File: src/rtl/interrupt_sequencer.sv
// Interrupt entry sequencer: decides when a pending interrupt is taken and drives
// the forced-CALL entry (push, vector load, flush/NOP cycles); also edge-detects the INT pin.
module interrupt_sequencer #(
  parameter logic [12:0] VECTOR_ADDR  = 13'h0004,
  parameter int unsigned DUMMY_CYCLES = 4,
  parameter int unsigned SYNC_STAGES  = 2
) (
  input  logic        clk,
  input  logic        rst,
  input  logic [7:0]  intcon_val,
  input  logic [7:0]  pir1_val,
  input  logic [7:0]  pie1_val,
  input  logic        instr_boundary,
  input  logic        retfie_exec,
  input  logic [12:0] pc_next,
  input  logic        int_pin,
  input  logic        intedg,
  output logic        intf_set,
  output logic        gie_clr,
  output logic        gie_set,
  output logic        stack_push,
  output logic [12:0] stack_push_addr,
  output logic        pc_vec_en,
  output logic [12:0] pc_vec_addr,
  output logic        instr_flush_req,
  output logic        busy
);

  localparam int unsigned SYNC_N = (SYNC_STAGES < 2) ? 2 : SYNC_STAGES;
  localparam int unsigned DW     = (DUMMY_CYCLES > 1) ? $clog2(DUMMY_CYCLES) : 1;
  localparam int unsigned SW     = $clog2(SYNC_N + 2);
  localparam logic [DW-1:0] DUMMY_LAST = DW'((DUMMY_CYCLES > 0) ? DUMMY_CYCLES - 1 : 0);
  localparam logic [SW-1:0] SUP_INIT   = SW'(SYNC_N + 1);

  typedef enum logic [2:0] {
    S_IDLE,
    S_ARMED,
    S_PUSH,
    S_LOAD,
    S_DUMMY
  } state_e;

  state_e          state_q, state_d;
  logic [DW-1:0]   dcnt_q, dcnt_d;
  logic            gie_set_q, gie_set_d;
  logic [SYNC_N-1:0] sync_q, sync_d;
  logic            hist_q, hist_d;
  logic [SW-1:0]   sup_q, sup_d;
  logic            intf_set_q, intf_set_d;
  logic            pending;
  logic            edge_hit;

  always_comb begin
    pending = intcon_val[7] &
              ((intcon_val[5] & intcon_val[2]) |
               (intcon_val[4] & intcon_val[1]) |
               (intcon_val[3] & intcon_val[0]) |
               (intcon_val[6] & (|(pie1_val & pir1_val))));
  end

  // Entry FSM; pending is only considered in IDLE/ARMED so a sequence can never nest.
  always_comb begin
    state_d         = state_q;
    dcnt_d          = dcnt_q;
    stack_push      = 1'b0;
    stack_push_addr = '0;
    gie_clr         = 1'b0;
    pc_vec_en       = 1'b0;
    instr_flush_req = 1'b0;
    busy            = 1'b0;
    case (state_q)
      S_IDLE: begin
        if (pending && instr_boundary) state_d = S_PUSH;
        else if (pending)              state_d = S_ARMED;
      end
      S_ARMED: begin
        if (!pending)            state_d = S_IDLE;
        else if (instr_boundary) state_d = S_PUSH;
      end
      S_PUSH: begin
        stack_push      = 1'b1;
        stack_push_addr = pc_next;
        gie_clr         = 1'b1;
        instr_flush_req = 1'b1;
        busy            = 1'b1;
        state_d         = S_LOAD;
      end
      S_LOAD: begin
        pc_vec_en       = 1'b1;
        instr_flush_req = 1'b1;
        busy            = 1'b1;
        dcnt_d          = DUMMY_LAST;
        state_d         = (DUMMY_CYCLES == 0) ? S_IDLE : S_DUMMY;
      end
      S_DUMMY: begin
        instr_flush_req = 1'b1;
        busy            = 1'b1;
        if (dcnt_q == '0) begin
          state_d = S_IDLE;
        end else begin
          dcnt_d = dcnt_q - DW'(1);
        end
      end
      default: state_d = S_IDLE;
    endcase
  end

  always_comb begin
    gie_set_d = retfie_exec;
  end

  // INT pin: synchroniser, history flop and edge detect, masked until the chain
  // has filled with real pin samples after reset release.
  always_comb begin
    sync_d     = {sync_q[SYNC_N-2:0], int_pin};
    hist_d     = sync_q[SYNC_N-1];
    edge_hit   = intedg ? (sync_q[SYNC_N-1] & ~hist_q) : (~sync_q[SYNC_N-1] & hist_q);
    sup_d      = (sup_q != '0) ? sup_q - SW'(1) : sup_q;
    intf_set_d = edge_hit & (sup_q == '0);
  end

  always_ff @(posedge clk) begin
    if (rst) begin
      state_q    <= S_IDLE;
      dcnt_q     <= '0;
      gie_set_q  <= 1'b0;
      sync_q     <= '0;
      hist_q     <= 1'b0;
      sup_q      <= SUP_INIT;
      intf_set_q <= 1'b0;
    end else begin
      state_q    <= state_d;
      dcnt_q     <= dcnt_d;
      gie_set_q  <= gie_set_d;
      sync_q     <= sync_d;
      hist_q     <= hist_d;
      sup_q      <= sup_d;
      intf_set_q <= intf_set_d;
    end
  end

  assign gie_set     = gie_set_q;
  assign intf_set    = intf_set_q;
  assign pc_vec_addr = VECTOR_ADDR;

endmodule
File: config.mk
export PLATFORM = ihp-sg13g2
export DESIGN_NAME = interrupt_sequencer
export DESIGN_NICKNAME = d
export VERILOG_FILES = /design/src/rtl/interrupt_sequencer.sv
export SDC_FILE = /design/constraint.sdc
export NUM_CORES = 1
export LEC_CHECK = 0
export BUFFER_PORTS_ARGS = -buffer_cell sg13g2_buf_2
export CAP_MARGIN = 25
export CORE_AREA = 35 35 98 101
export DETAILED_ROUTE_END_ITERATION = 10
export DIE_AREA = 0 0 133 136
export PLACE_DENSITY = 0.71
export SYNTH_ARGS = -nofsm -noshare
export SYNTH_HDL_FRONTEND = slang
export SYNTH_SLANG_ARGS = --single-unit
File: constraint.sdc
create_clock -name clk -period 1.1 [get_ports clk]
set_clock_uncertainty 0.2 [all_clocks]
set_input_delay 0 -clock clk [delete_from_list [all_inputs] [get_ports clk]]
set_output_delay 0 -clock clk [all_outputs]
set_load 0.01 [all_outputs]
======== Word level (Yosys, flattened, before mapping) ========
Cells that the tools add are included.
word-level totals
  input port bits ......................... 43
  word-level logic and storage cells ...... 54
  flip-flop bits (word level) ............. 12
  output and inout port bits .............. 33
cells by class
  equality and inequality tests ........... 8
  bitwise operators ....................... 14
  reduce and logical (&&, ||, !) cells .... 10
  add/subtract/negate cells ............... 2
  muxes and demuxes ....................... 13
operators with widths
  cell                 number
  $mux 3               5
  $pmux 3 s5           1
  $mux 13              1
  $and 1x1->1          8
  $and 8x8->8          1
  $reduce_or 8->1      1
  $eq 3x2->1 const B   2
  $ne 3x3->1 const B   2
  $logic_not 2->1      2
  $mux 1               4
  $ne 2x2->1 const B   2
  $pmux 2 s2           1
  $reduce_bool 2->1    2
  $sub 2x1->2 const B  2
  $eq 3x1->1 const B   1
  $eq 3x3->1 const B   1
  $logic_not 3->1      1
  $or 1x1->1           3
  $reduce_and 3->1     1
  $reduce_or 3->1      1
  $mux 2               1
  $not 1->1            2
  $reduce_and 2->1     1
  $logic_and 1x1->1    1

======== Longest topological paths before layout ========
Gate-level depths: netlist of the first run.
  word-level depth ........................ 8
  gate-level depth with buffers ........... 4
  mapped depth without buffers ............ 4

======== Worst setup path before layout of the first run ========
OpenSTA, ideal clock, no wires.
  path type ............................... reg2reg
  start ................................... reg state_q[1]
  end ..................................... reg dcnt_q[0]
  required time ........................... 0.774 ns
  cell stages (with the launch flop) ...... 5
  arrival time ............................ 0.568 ns
  setup time .............................. 0.126 ns
  slack ................................... 0.206 ns
  clock period less this slack ............ 0.894 ns
  buffers on the path ..................... 0
  cell sequence ........................... dfrbpq_1 -> nand2b_1 -> nor3_1 -> a22oi_1 -> a21oi_1
between the ends
  word-level cells in the longest chain between the ends .. 3
  elaborated cells between the ends (all ways) .. 6
  classes of those cells .................. eq/ne (3); mux (1); reduce/logical (2)
ends and longest elaborated chain
  element                                                           RTL line  source
  start, declared                                                   43        state_e state_q, state_d;
  start signal, assigned                                            132       state_q <= state_d;
  $eq 3x3->1 / $eq 3x2->1 (equally long branches)                   71        case (state_q)
  $ne 2x2->1 (no line) / $reduce_bool 2->1 (equally long branches)  n/a
  $reduce_and 2->1 (no line)                                        n/a
  end signal, assigned                                              133       dcnt_q <= dcnt_d;
  end, declared                                                     44        logic [DW-1:0] dcnt_q, dcnt_d;
Parallel ways exist; a longest one is shown, timed or not.
A chain may end at the register's enable or synchronous reset.

======== Worst setup path after layout of the first run ========
  start ................................... reg state_q[2]
  end ..................................... out stack_push_addr[4]
between the ends
  word-level cells in the longest chain between the ends .. 2
ends and longest elaborated chain
  element        RTL line  source
  $eq 3x2->1     71
  $mux 13        71
  end, declared  22        output logic [12:0] stack_push_addr,
No other way between the ends.

==> results of run 1 <==
-- final timing paths --
check | cells after the start | slack [ps] | start | to
worst max-delay path | 5 | 20 | state_q[2] | stack_push_addr[4]
worst min-delay path | 3 | 4 | pc_next[11] | stack_push_addr[11]
worst max register to register | 4 | 80 | state_q[2] | state_q[1]
worst min register to register | 1 | 70 | sync_q[0] | sync_q[1]
-- sequential cells by signal (all words and copies together) (netlist names) --
name and count:
hist_q 1, state_q 3, gie_set 1, sup_q 2, dcnt_q 2, sync_q 2
intf_set 1
-- metrics by stage --
step	instance area, um^2	setup WS, ps
global placement	1930	158
detailed placement	1930	125
finish	2250	20.4
global route	2250	-43.2
CTS	2200	5.93
floorplan	1480	206
-- critical path, stage by stage (launching register included) --
cell	delay, ps
dfrbpq_2	210
nand2b_2	120
nor2_2	110
buf_8	110
and2_1	80
buf_2	90
-- synthesized netlist by cell type, types with 2 or more instances --
cell      instances
dfrbpq_1         12
a21o_1            2
a21oi_1           4
o21ai_1           3
a22oi_1           7
nor2_1            6
nand4_1           3
nor2b_1           5
buf_1            16
nor4_1            4
nand2_1           3
nor3_1            2
inv_1             6
and2_1           13
-- power groups by stage --
stage	Combinational, uW	Sequential [uW]	Clock [uW]
floorplan	106	631	0
global placement	190	633	0
detailed placement	194	634	0
CTS	229	623	144
global route	271	623	158
finish	246	624	136
-- timing repair --
action                                  in CTS  in global routing
hold buffers                                15                  0
setup buffers                                0                  2
hold endpoints to repair                    12                  0
pin swaps                                    0                 15
resized for setup                            3                  3
endpoints found under the setup margin      13                 16
-- layout make-up --
cell class | count | share of cell area, %
sequential | 12 | 26.3
timing repair buffer | 82 | 39.1
tie | 25 | 8.08
clock buffer | 3 | 1.21
inverter | 6 | 1.45
multi-input combinational | 56 | 23.9
-- kinds of logic after synthesis --
| group | after synthesis |
|---|---|
| simple gates | 39 |
| other cells | 2 |
| buf+inv | 23 |
| flops | 12 |
| compound gates | 17 |
-- routing by layer --
metal	part of all wire (%)	vias to the layer above	GRT usage (%)
Metal1	-	467	-
Metal2	55	359	10.4
Metal3	44	16	6.10
Metal4	1.1	0	0
Metal5	0	-	0
==> impl_metrics.json, run 1 <==
{
  "whs_ps": 4.35,
  "num_rows": 16,
  "start_util_pct": 34.5,
  "cap_violations": 0,
  "dr_wl_metal3_um": 2360,
  "swShare_pct": 20.0,
  "die_h_um": 136,
  "routed_wl_um": 5380,
  "place_hpwl_um": 4640,
  "synth_top_cell_by_area": "dfrbpq_1",
  "metal2_length_um": 2960,
  "cts-root-buf": "buf_2",
  "yosys.area_share.simple_pct": 27.3,
  "synthXorXnorAreaFrac_pct": 0,
  "nFillCells": 211,
  "irDropWorstVdd_v": 0.00197,
  "clk_pin_slew_ps": 60,
  "n_antenna_cell": 0,
  "htree_num_levels": 1,
  "firstDrtPassIters": 4,
  "comb_power_share_pct": 24.5,
  "clockBufferDepth": 2,
  "start_kind": "flip-flop",
  "regArea_um2": 590,
  "fmax_ghz": 0.926,
  "die_area_um2": 18100,
  "p_clk_share_pct": 13.5,
  "cts_tree": "done",
  "core_area_um2": 3800,
  "final_common_cell": "buf_2",
  "ys_ff_latch": 12,
  "clkSinkCount": 12,
  "power.total_uw": 1010,
  "status": "completed",
  "crit_arrival_ps": 880,
  "ys.flop_type": "dfrbpq_1",
  "yosysSeqAreaShare_pct": 44.8,
  "clock_latency_ps": 160,
  "layout_common_cells": "buf_2, dlygate4sd3_1, and2_1, tiehi, tielo",
  "internal_power_uw": 805,
  "rsz0062_at_grt": "yes",
  "die_w_um": 133,
  "first_global_vias": 876,
  "synth_warnings": 1,
  "overflow": 0,
  "hold_viol_final": 0,
  "ioPinCount": 76,
  "place_congestion": 0.609,
  "synth_compound_area_share_pct": 13.7,
  "antenna_found_initial": 0,
  "slew_headroom_pct": 91.7,
  "setup_violations": 0,
  "avgViaCountPerCell": 4.58,
  "placedCellCount": 164,
  "switching_power_uw": 201,
  "synthMuxAreaShare_pct": 0,
  "drtIter0Drc": 67,
  "utilization_pct": 59.1,
  "slew_violations": 0,
  "tns_ps": 0,
  "p_seq_share_pct": 62.0,
  "via_count": 842,
  "multi_input_area_um2": 537,
  "wl_metal4_um": 61,
  "grt_pass1_wl_um": 7470,
  "synth_cell_type_count": 21,
  "crit_path_end_kind": "output pin",
  "worstPathMaxFanout": 8,
  "fin_cells": 184,
  "routedWlPerCell_um": 29.3,
  "final_nets": 229,
  "worstPathRequired_ps": 900,
  "synth_comb_area_leader": "simple AND/OR/NAND/NOR gates",
  "hp-class": "in -> out",
  "area_growth_pct": 71.2,
  "drv_fanout": 0,
  "syn_area_per_cell_um2": 14.1,
  "grt_max_degree": 9,
  "drive_above_1_share_pct": 38.6,
  "io_buffers": 62,
  "cts_made_buffers": 3,
  "drc": 0,
  "path_class": "reg -> out",
  "ant_nets": 0,
  "syn_inst": 93,
  "taps": 0,
  "grt_usage_pct": 4.01,
  "p_per_area_nw_per_um2": 448,
  "tightest_slew_ps": 208,
  "layout_min_cycle_time_ps": 1080,
  "syn_area_um2": 1310,
  "fin_crit_sh_pct": 98.1,
  "synth_top_cell_area_share_pct": 44.8,
  "p_leak_uw": 0.114,
  "synth.top_cells.by_area": "dfrbpq_1, and2_1, buf_1"
}
Note: power is estimated with default switching activity, not from simulation.
==> inputs of run 2 (changes only) <==
==> constraint.sdc (replaced) <==
create_clock -name clk -period 1.22 [get_ports clk]
set_clock_uncertainty 0.2 [all_clocks]
set_input_delay 0.122 -clock clk [delete_from_list [all_inputs] [get_ports clk]]
set_output_delay 0.122 -clock clk [all_outputs]
set_load 0.01 [all_outputs]
==> run 2 against run 1 <==
Against the previous run:
- non-clock buffer count fell by 7
- routed wire length fell by 3.0%
- final area fell by 4.7%
- via count fell by 2.3%
- first-iteration DRC count rose by 6.0%
- global-route usage fell by 0.19 points
- die area did not move
- utilization fell by 2.8 points
- power fell by 11%
- largest cell class unchanged
- largest power group unchanged
==> impl_metrics.json, run 2 (synthesis results as in run 1) <==
{
  "status": "completed",
  "crit_chain": "nand2b_2, nor2_2, buf_8, and2_1, buf_2",
  "path_class": "reg -> out",
  "r2r_slack_ps": 50,
  "htree_num_levels": 1,
  "start_kind": "flip-flop",
  "setup_violations": 0,
  "clock_latency_ps": 160,
  "num_rows": 16,
  "slowest_stage": "dfrbpq_2",
  "tightest_slew_ps": 232,
  "dr_wl_metal3_um": 2340,
  "drc": 0,
  "place_hpwl_um": 4790,
  "p_leak_uw": 0.116,
  "die_w_um": 133,
  "cts-root-buf": "buf_2",
  "slew_violations": 0,
  "grt_pass1_wl_um": 7110,
  "n_antenna_cell": 0,
  "metal2_length_um": 2640,
  "via_count": 823,
  "layout_common_cells": "buf_2, and2_1, tiehi, tielo, dfrbpq_1",
  "firstDrtPassIters": 4,
  "core_area_um2": 3800,
  "worst_r2r_path_depth": 5,
  "rsz0062_at_grt": "yes",
  "start_util_pct": 34.5,
  "place_ws_ps": 104,
  "area_growth_pct": 63.2,
  "cap_violations": 0,
  "final_common_cell": "buf_2",
  "routedWlPerCell_um": 29.5,
  "cp-startpoint": "state_q[2]",
  "clkSinkCount": 12,
  "slew_headroom_pct": 90.8,
  "hold_viol_final": 0,
  "final_nets": 222,
  "grt_max_degree": 9,
  "crit_arrival_ps": 860,
  "drv_fanout": 0,
  "setup_ws_ps": 40.9,
  "rr_endpoint": "state_q[0]",
  "clockBufferDepth": 2,
  "largest_reg_flops": 3,
  "whs_endpoint": "sync_q[1]",
  "drive_above_1_share_pct": 41.8,
  "fin_cells": 177,
  "drtIter0Drc": 71,
  "clk_pin_slew_ps": 60,
  "ioPinCount": 76,
  "hp-start": "sync_q[0]",
  "p_per_area_nw_per_um2": 417,
  "taps": 0,
  "overflow": 0,
  "wl_metal4_um": 234,
  "placed_area_um2": 1930,
  "ant_nets": 0,
  "layout_min_cycle_time_ps": 1180,
  "routed_wl_um": 5220,
  "fin_crit_sh_pct": 96.6,
  "die_h_um": 136,
  "slowest_delay_ps": 200,
  "r2r_start": "state_q[2]",
  "fmax_ghz": 0.848,
  "first_global_vias": 851,
  "antenna_found_initial": 0,
  "hp-class": "reg -> reg",
  "hold_depth": 1,
  "grt_usage_pct": 3.82,
  "cts_tree": "done",
  "worstPathMaxFanout": 7,
  "io_buffers": 62,
  "nFillCells": 232,
  "avgViaCountPerCell": 4.65,
  "postLayoutCellArea_um2": 2140,
  "regMostFlops": "state_q",
  "die_area_um2": 18100,
  "irDropWorstVdd_v": 0.00234,
  "worstPathRequired_ps": 900,
  "placedCellCount": 164,
  "cts_made_buffers": 3,
  "place_congestion": 0.618,
  "crit_path_end_kind": "output pin"
}
-- run 2: layout make-up --
class / count / area, um^2 / area share [%]
tie: 25 / 181 / 8.47
multi-input combinational: 56 / 553 / 25.8
clock buffer: 3 / 27.2 / 1.27
inverter: 6 / 32.7 / 1.53
sequential: 12 / 591 / 27.6
timing repair buffer: 75 / 755 / 35.3
-- run 2: through the flow --
| step | total power, uW | hold WS, ps | TNS [ps] | util, % |
|---|---|---|---|---|
| floorplan | 665 | 12.1 | 0 | - |
| global placement | 741 | 52.8 | 0 | 50.6 |
| detailed placement | 748 | 50.9 | 0 | 50.6 |
| CTS | 896 | 70.2 | 0 | 55.8 |
| global route | 931 | 90.1 | -34.2 | 56.3 |
| finish | 894 | 66.7 | 0 | 56.3 |
-- run 2: repair_timing --
item / in CTS / in global routing
setup endpoints to repair: 13 / 16
pin swaps: 1 / 5
setup buffers: 3 / 0
resized for setup: 5 / 3
hold buffers: 7 / 0
hold endpoints to repair: 8 / 0
-- run 2: worst max-delay path by stage --
stage / end / slack (ps) / cells past startpoint
2_1_floorplan: stack_push_addr[0] / 260 / 4
3_3_place_gp: stack_push_addr[8] / 160 / 5
3_5_place_dp: stack_push_addr[5] / 100 / 5
4_1_cts: stack_push_addr[5] / 5 / 5
5_1_grt: stack_push_addr[5] / -20 / 5
6_report: stack_push_addr[5] / 40 / 5
-- run 2: layer usage --
| metal | vias up | global-route usage [%] | share of wire (%) |
|---|---|---|---|
| Metal1 | 451 | - | - |
| Metal3 | 28 | 5.96 | 45 |
| Metal4 | 0 | 0 | 4.5 |
| Metal5 | - | 0 | 0 |
| Metal2 | 344 | 9.76 | 51 |
-- run 2: critical path, delay by kind of cell (launching register included) --
| kind | cells | cell delay (ps) |
|---|---|---|
| buf+inv | 2 | 200 |
| flops | 1 | 200 |
| simple gates | 3 | 300 |
-- run 2: report_power, final --
part | total, uW | internal (uW) | switching (uW)
Clock | 120 | 49.1 | 71.2
Sequential | 564 | 551 | 12.3
Combinational | 210 | 115 | 94.6
==> inputs of run 3 (changes only) <==
--- a/config.mk
+++ b/config.mk
@@ -7,10 +7,9 @@
 export LEC_CHECK = 0
 export BUFFER_PORTS_ARGS = -buffer_cell sg13g2_buf_2
 export CAP_MARGIN = 25
-export CORE_AREA = 35 35 98 101
+export CORE_MARGIN = 35
+export CORE_UTILIZATION = 30
 export DETAILED_ROUTE_END_ITERATION = 10
-export DIE_AREA = 0 0 133 136
-export PLACE_DENSITY = 0.71
 export SYNTH_ARGS = -nofsm -noshare
 export SYNTH_HDL_FRONTEND = slang
 export SYNTH_SLANG_ARGS = --single-unit
==> run 3 against run 2 <==
Against the previous run:
- the run now ends with negative setup slack unresolved
- register-to-register slack better by 110 ps
- combinational power hardly changed
- critical path depth stayed put
- sequential share of layout area is 0.28 points higher
- sequential power hardly changed
- clock power hardly changed
- setup slack worse by 58 ps
==> impl_metrics.json, run 3 (synthesis results as in run 1) <==
{
  "placedCellCount": 164,
  "whs_ps": 20.4,
  "htree_num_levels": 1,
  "p_leak_uw": 0.127,
  "core_area_um2": 3980,
  "clockBufferDepth": 2,
  "die_h_um": 136,
  "layout_common_cells": "buf_2, and2_1, tiehi, tielo, dfrbpq_1",
  "postLayoutCellArea_um2": 2120,
  "tns_ps": -111,
  "avgViaCountPerCell": 4.55,
  "ioPinCount": 76,
  "violations": "negative setup slack",
  "regMostFlops": "state_q",
  "grt_pass1_wl_um": 6640,
  "antenna_found_initial": 0,
  "path_class": "reg -> out",
  "cap_violations": 0,
  "setup_violations": 12,
  "metal2_length_um": 2620,
  "slowest_delay_ps": 210,
  "firstDrtPassIters": 4,
  "drive_above_1_share_pct": 40.7,
  "ant_nets": 0,
  "io_buffers": 62,
  "start_kind": "flip-flop",
  "final_common_cell": "buf_2",
  "slew_violations": 0,
  "grt_max_degree": 9,
  "clkSinkCount": 12,
  "dr_wl_metal3_um": 2430,
  "die_area_um2": 18500,
  "hold_viol_final": 0,
  "taps": 0,
  "slew_headroom_pct": 90.0,
  "place_congestion": 0.602,
  "n_antenna_cell": 0,
  "p_per_area_nw_per_um2": 422,
  "worstPathRequired_ps": 900,
  "num_rows": 16,
  "overflow": 0,
  "grt_usage_pct": 3.58,
  "rsz0062_at_grt": "yes",
  "place_hpwl_um": 4670,
  "p_clk_share_pct": 13.6,
  "clock_latency_ps": 160,
  "hp-class": "in -> reg",
  "status": "finished with violations",
  "via_count": 805,
  "area_growth_pct": 61.5,
  "start_util_pct": 33.0,
  "routedWlPerCell_um": 29.3,
  "fmax_ghz": 0.808,
  "clk_pin_slew_ps": 60,
  "p_seq_share_pct": 62.9,
  "cts_tree": "done",
  "placed_area_um2": 1920,
  "internal_power_uw": 713,
  "tightest_slew_ps": 250,
  "switching_power_uw": 181,
  "irDropWorstVdd_v": 0.00286,
  "utilization_pct": 53.3,
  "cts_made_buffers": 3,
  "drtIter0Drc": 69,
  "crit_chain": "nand2b_2, nor2_2, buf_8, and2_1, buf_2",
  "largest_reg_flops": 3,
  "swShare_pct": 20.3,
  "wl_metal4_um": 127,
  "setup_ws_ps": -17.1,
  "worstPathMaxFanout": 8,
  "fin_crit_sh_pct": 101,
  "topRoutingLayerUsed": "Metal4",
  "drc": 0,
  "fin_cells": 177,
  "cts-root-buf": "buf_2",
  "drv_fanout": 0,
  "crit_path_end_kind": "output pin",
  "comb_power_share_pct": 23.4,
  "r2r_slack_ps": 160,
  "layout_min_cycle_time_ps": 1240,
  "slowest_stage": "dfrbpq_2",
  "final_nets": 222,
  "crit_arrival_ps": 920,
  "die_w_um": 136,
  "first_global_vias": 813,
  "routed_wl_um": 5180
}
[run 3: what timing repair did]
| item | 4_1_cts | 5_1_grt |
|---|---|---|
| hold buffers | 6 | 0 |
| resized for setup | 3 | 5 |
| setup buffers | 0 | 4 |
| pin swaps | 0 | 14 |
| hold endpoints to repair | 8 | 0 |
| setup endpoints to repair | 12 | 15 |
[run 3: through the flow]
step | total power (uW) | setup WS, ps
final | 895 | -17.1
after global routing | 933 | -83.4
after CTS | 878 | -9.57
after detailed placement | 746 | 125
after global placement | 742 | 166
after floorplan | 665 | 260
[run 3: path summary, 6_finish.rpt]
path                               to  cells past startpoint            from
setup / recovery  stack_push_addr[10]                      5      state_q[2]
hold / removal             state_q[0]                      4  instr_boundary
setup reg to reg           state_q[1]                      4      state_q[2]
hold reg to reg             sync_q[1]                      1       sync_q[0]
[run 3: final cells by class]
| cell class | count | area, um^2 |
|---|---|---|
| fillers | 243 | 1860 |
| clock buffers | 3 | 27.2 |
| tie cells | 25 | 181 |
| repair buffers | 75 | 744 |
| inverters | 6 | 32.7 |
| flip-flops and latches | 12 | 591 |
| multi-input cells | 56 | 543 |
[run 3: worst max-delay path: cells and delay by family, from the launching register on]
kind                   cells  cell delay [ps]
buffers and inverters      2              200
DFF                        1              210
and+or+nand+nor            3              340
[run 3: per-layer routing]
layer,vias to the layer above,GRT usage (%)
Metal1,455,-
Metal5,-,0
Metal3,16,5.92
Metal2,334,8.68
Metal4,0,0
[run 3: power by group through the flow]
stage	Clock [uW]	Sequential, uW	Combinational, uW
global route	141	563	229
finish	122	563	210
CTS	128	562	189
detailed placement	0	571	175
global placement	0	571	171
floorplan	0	569	95.7
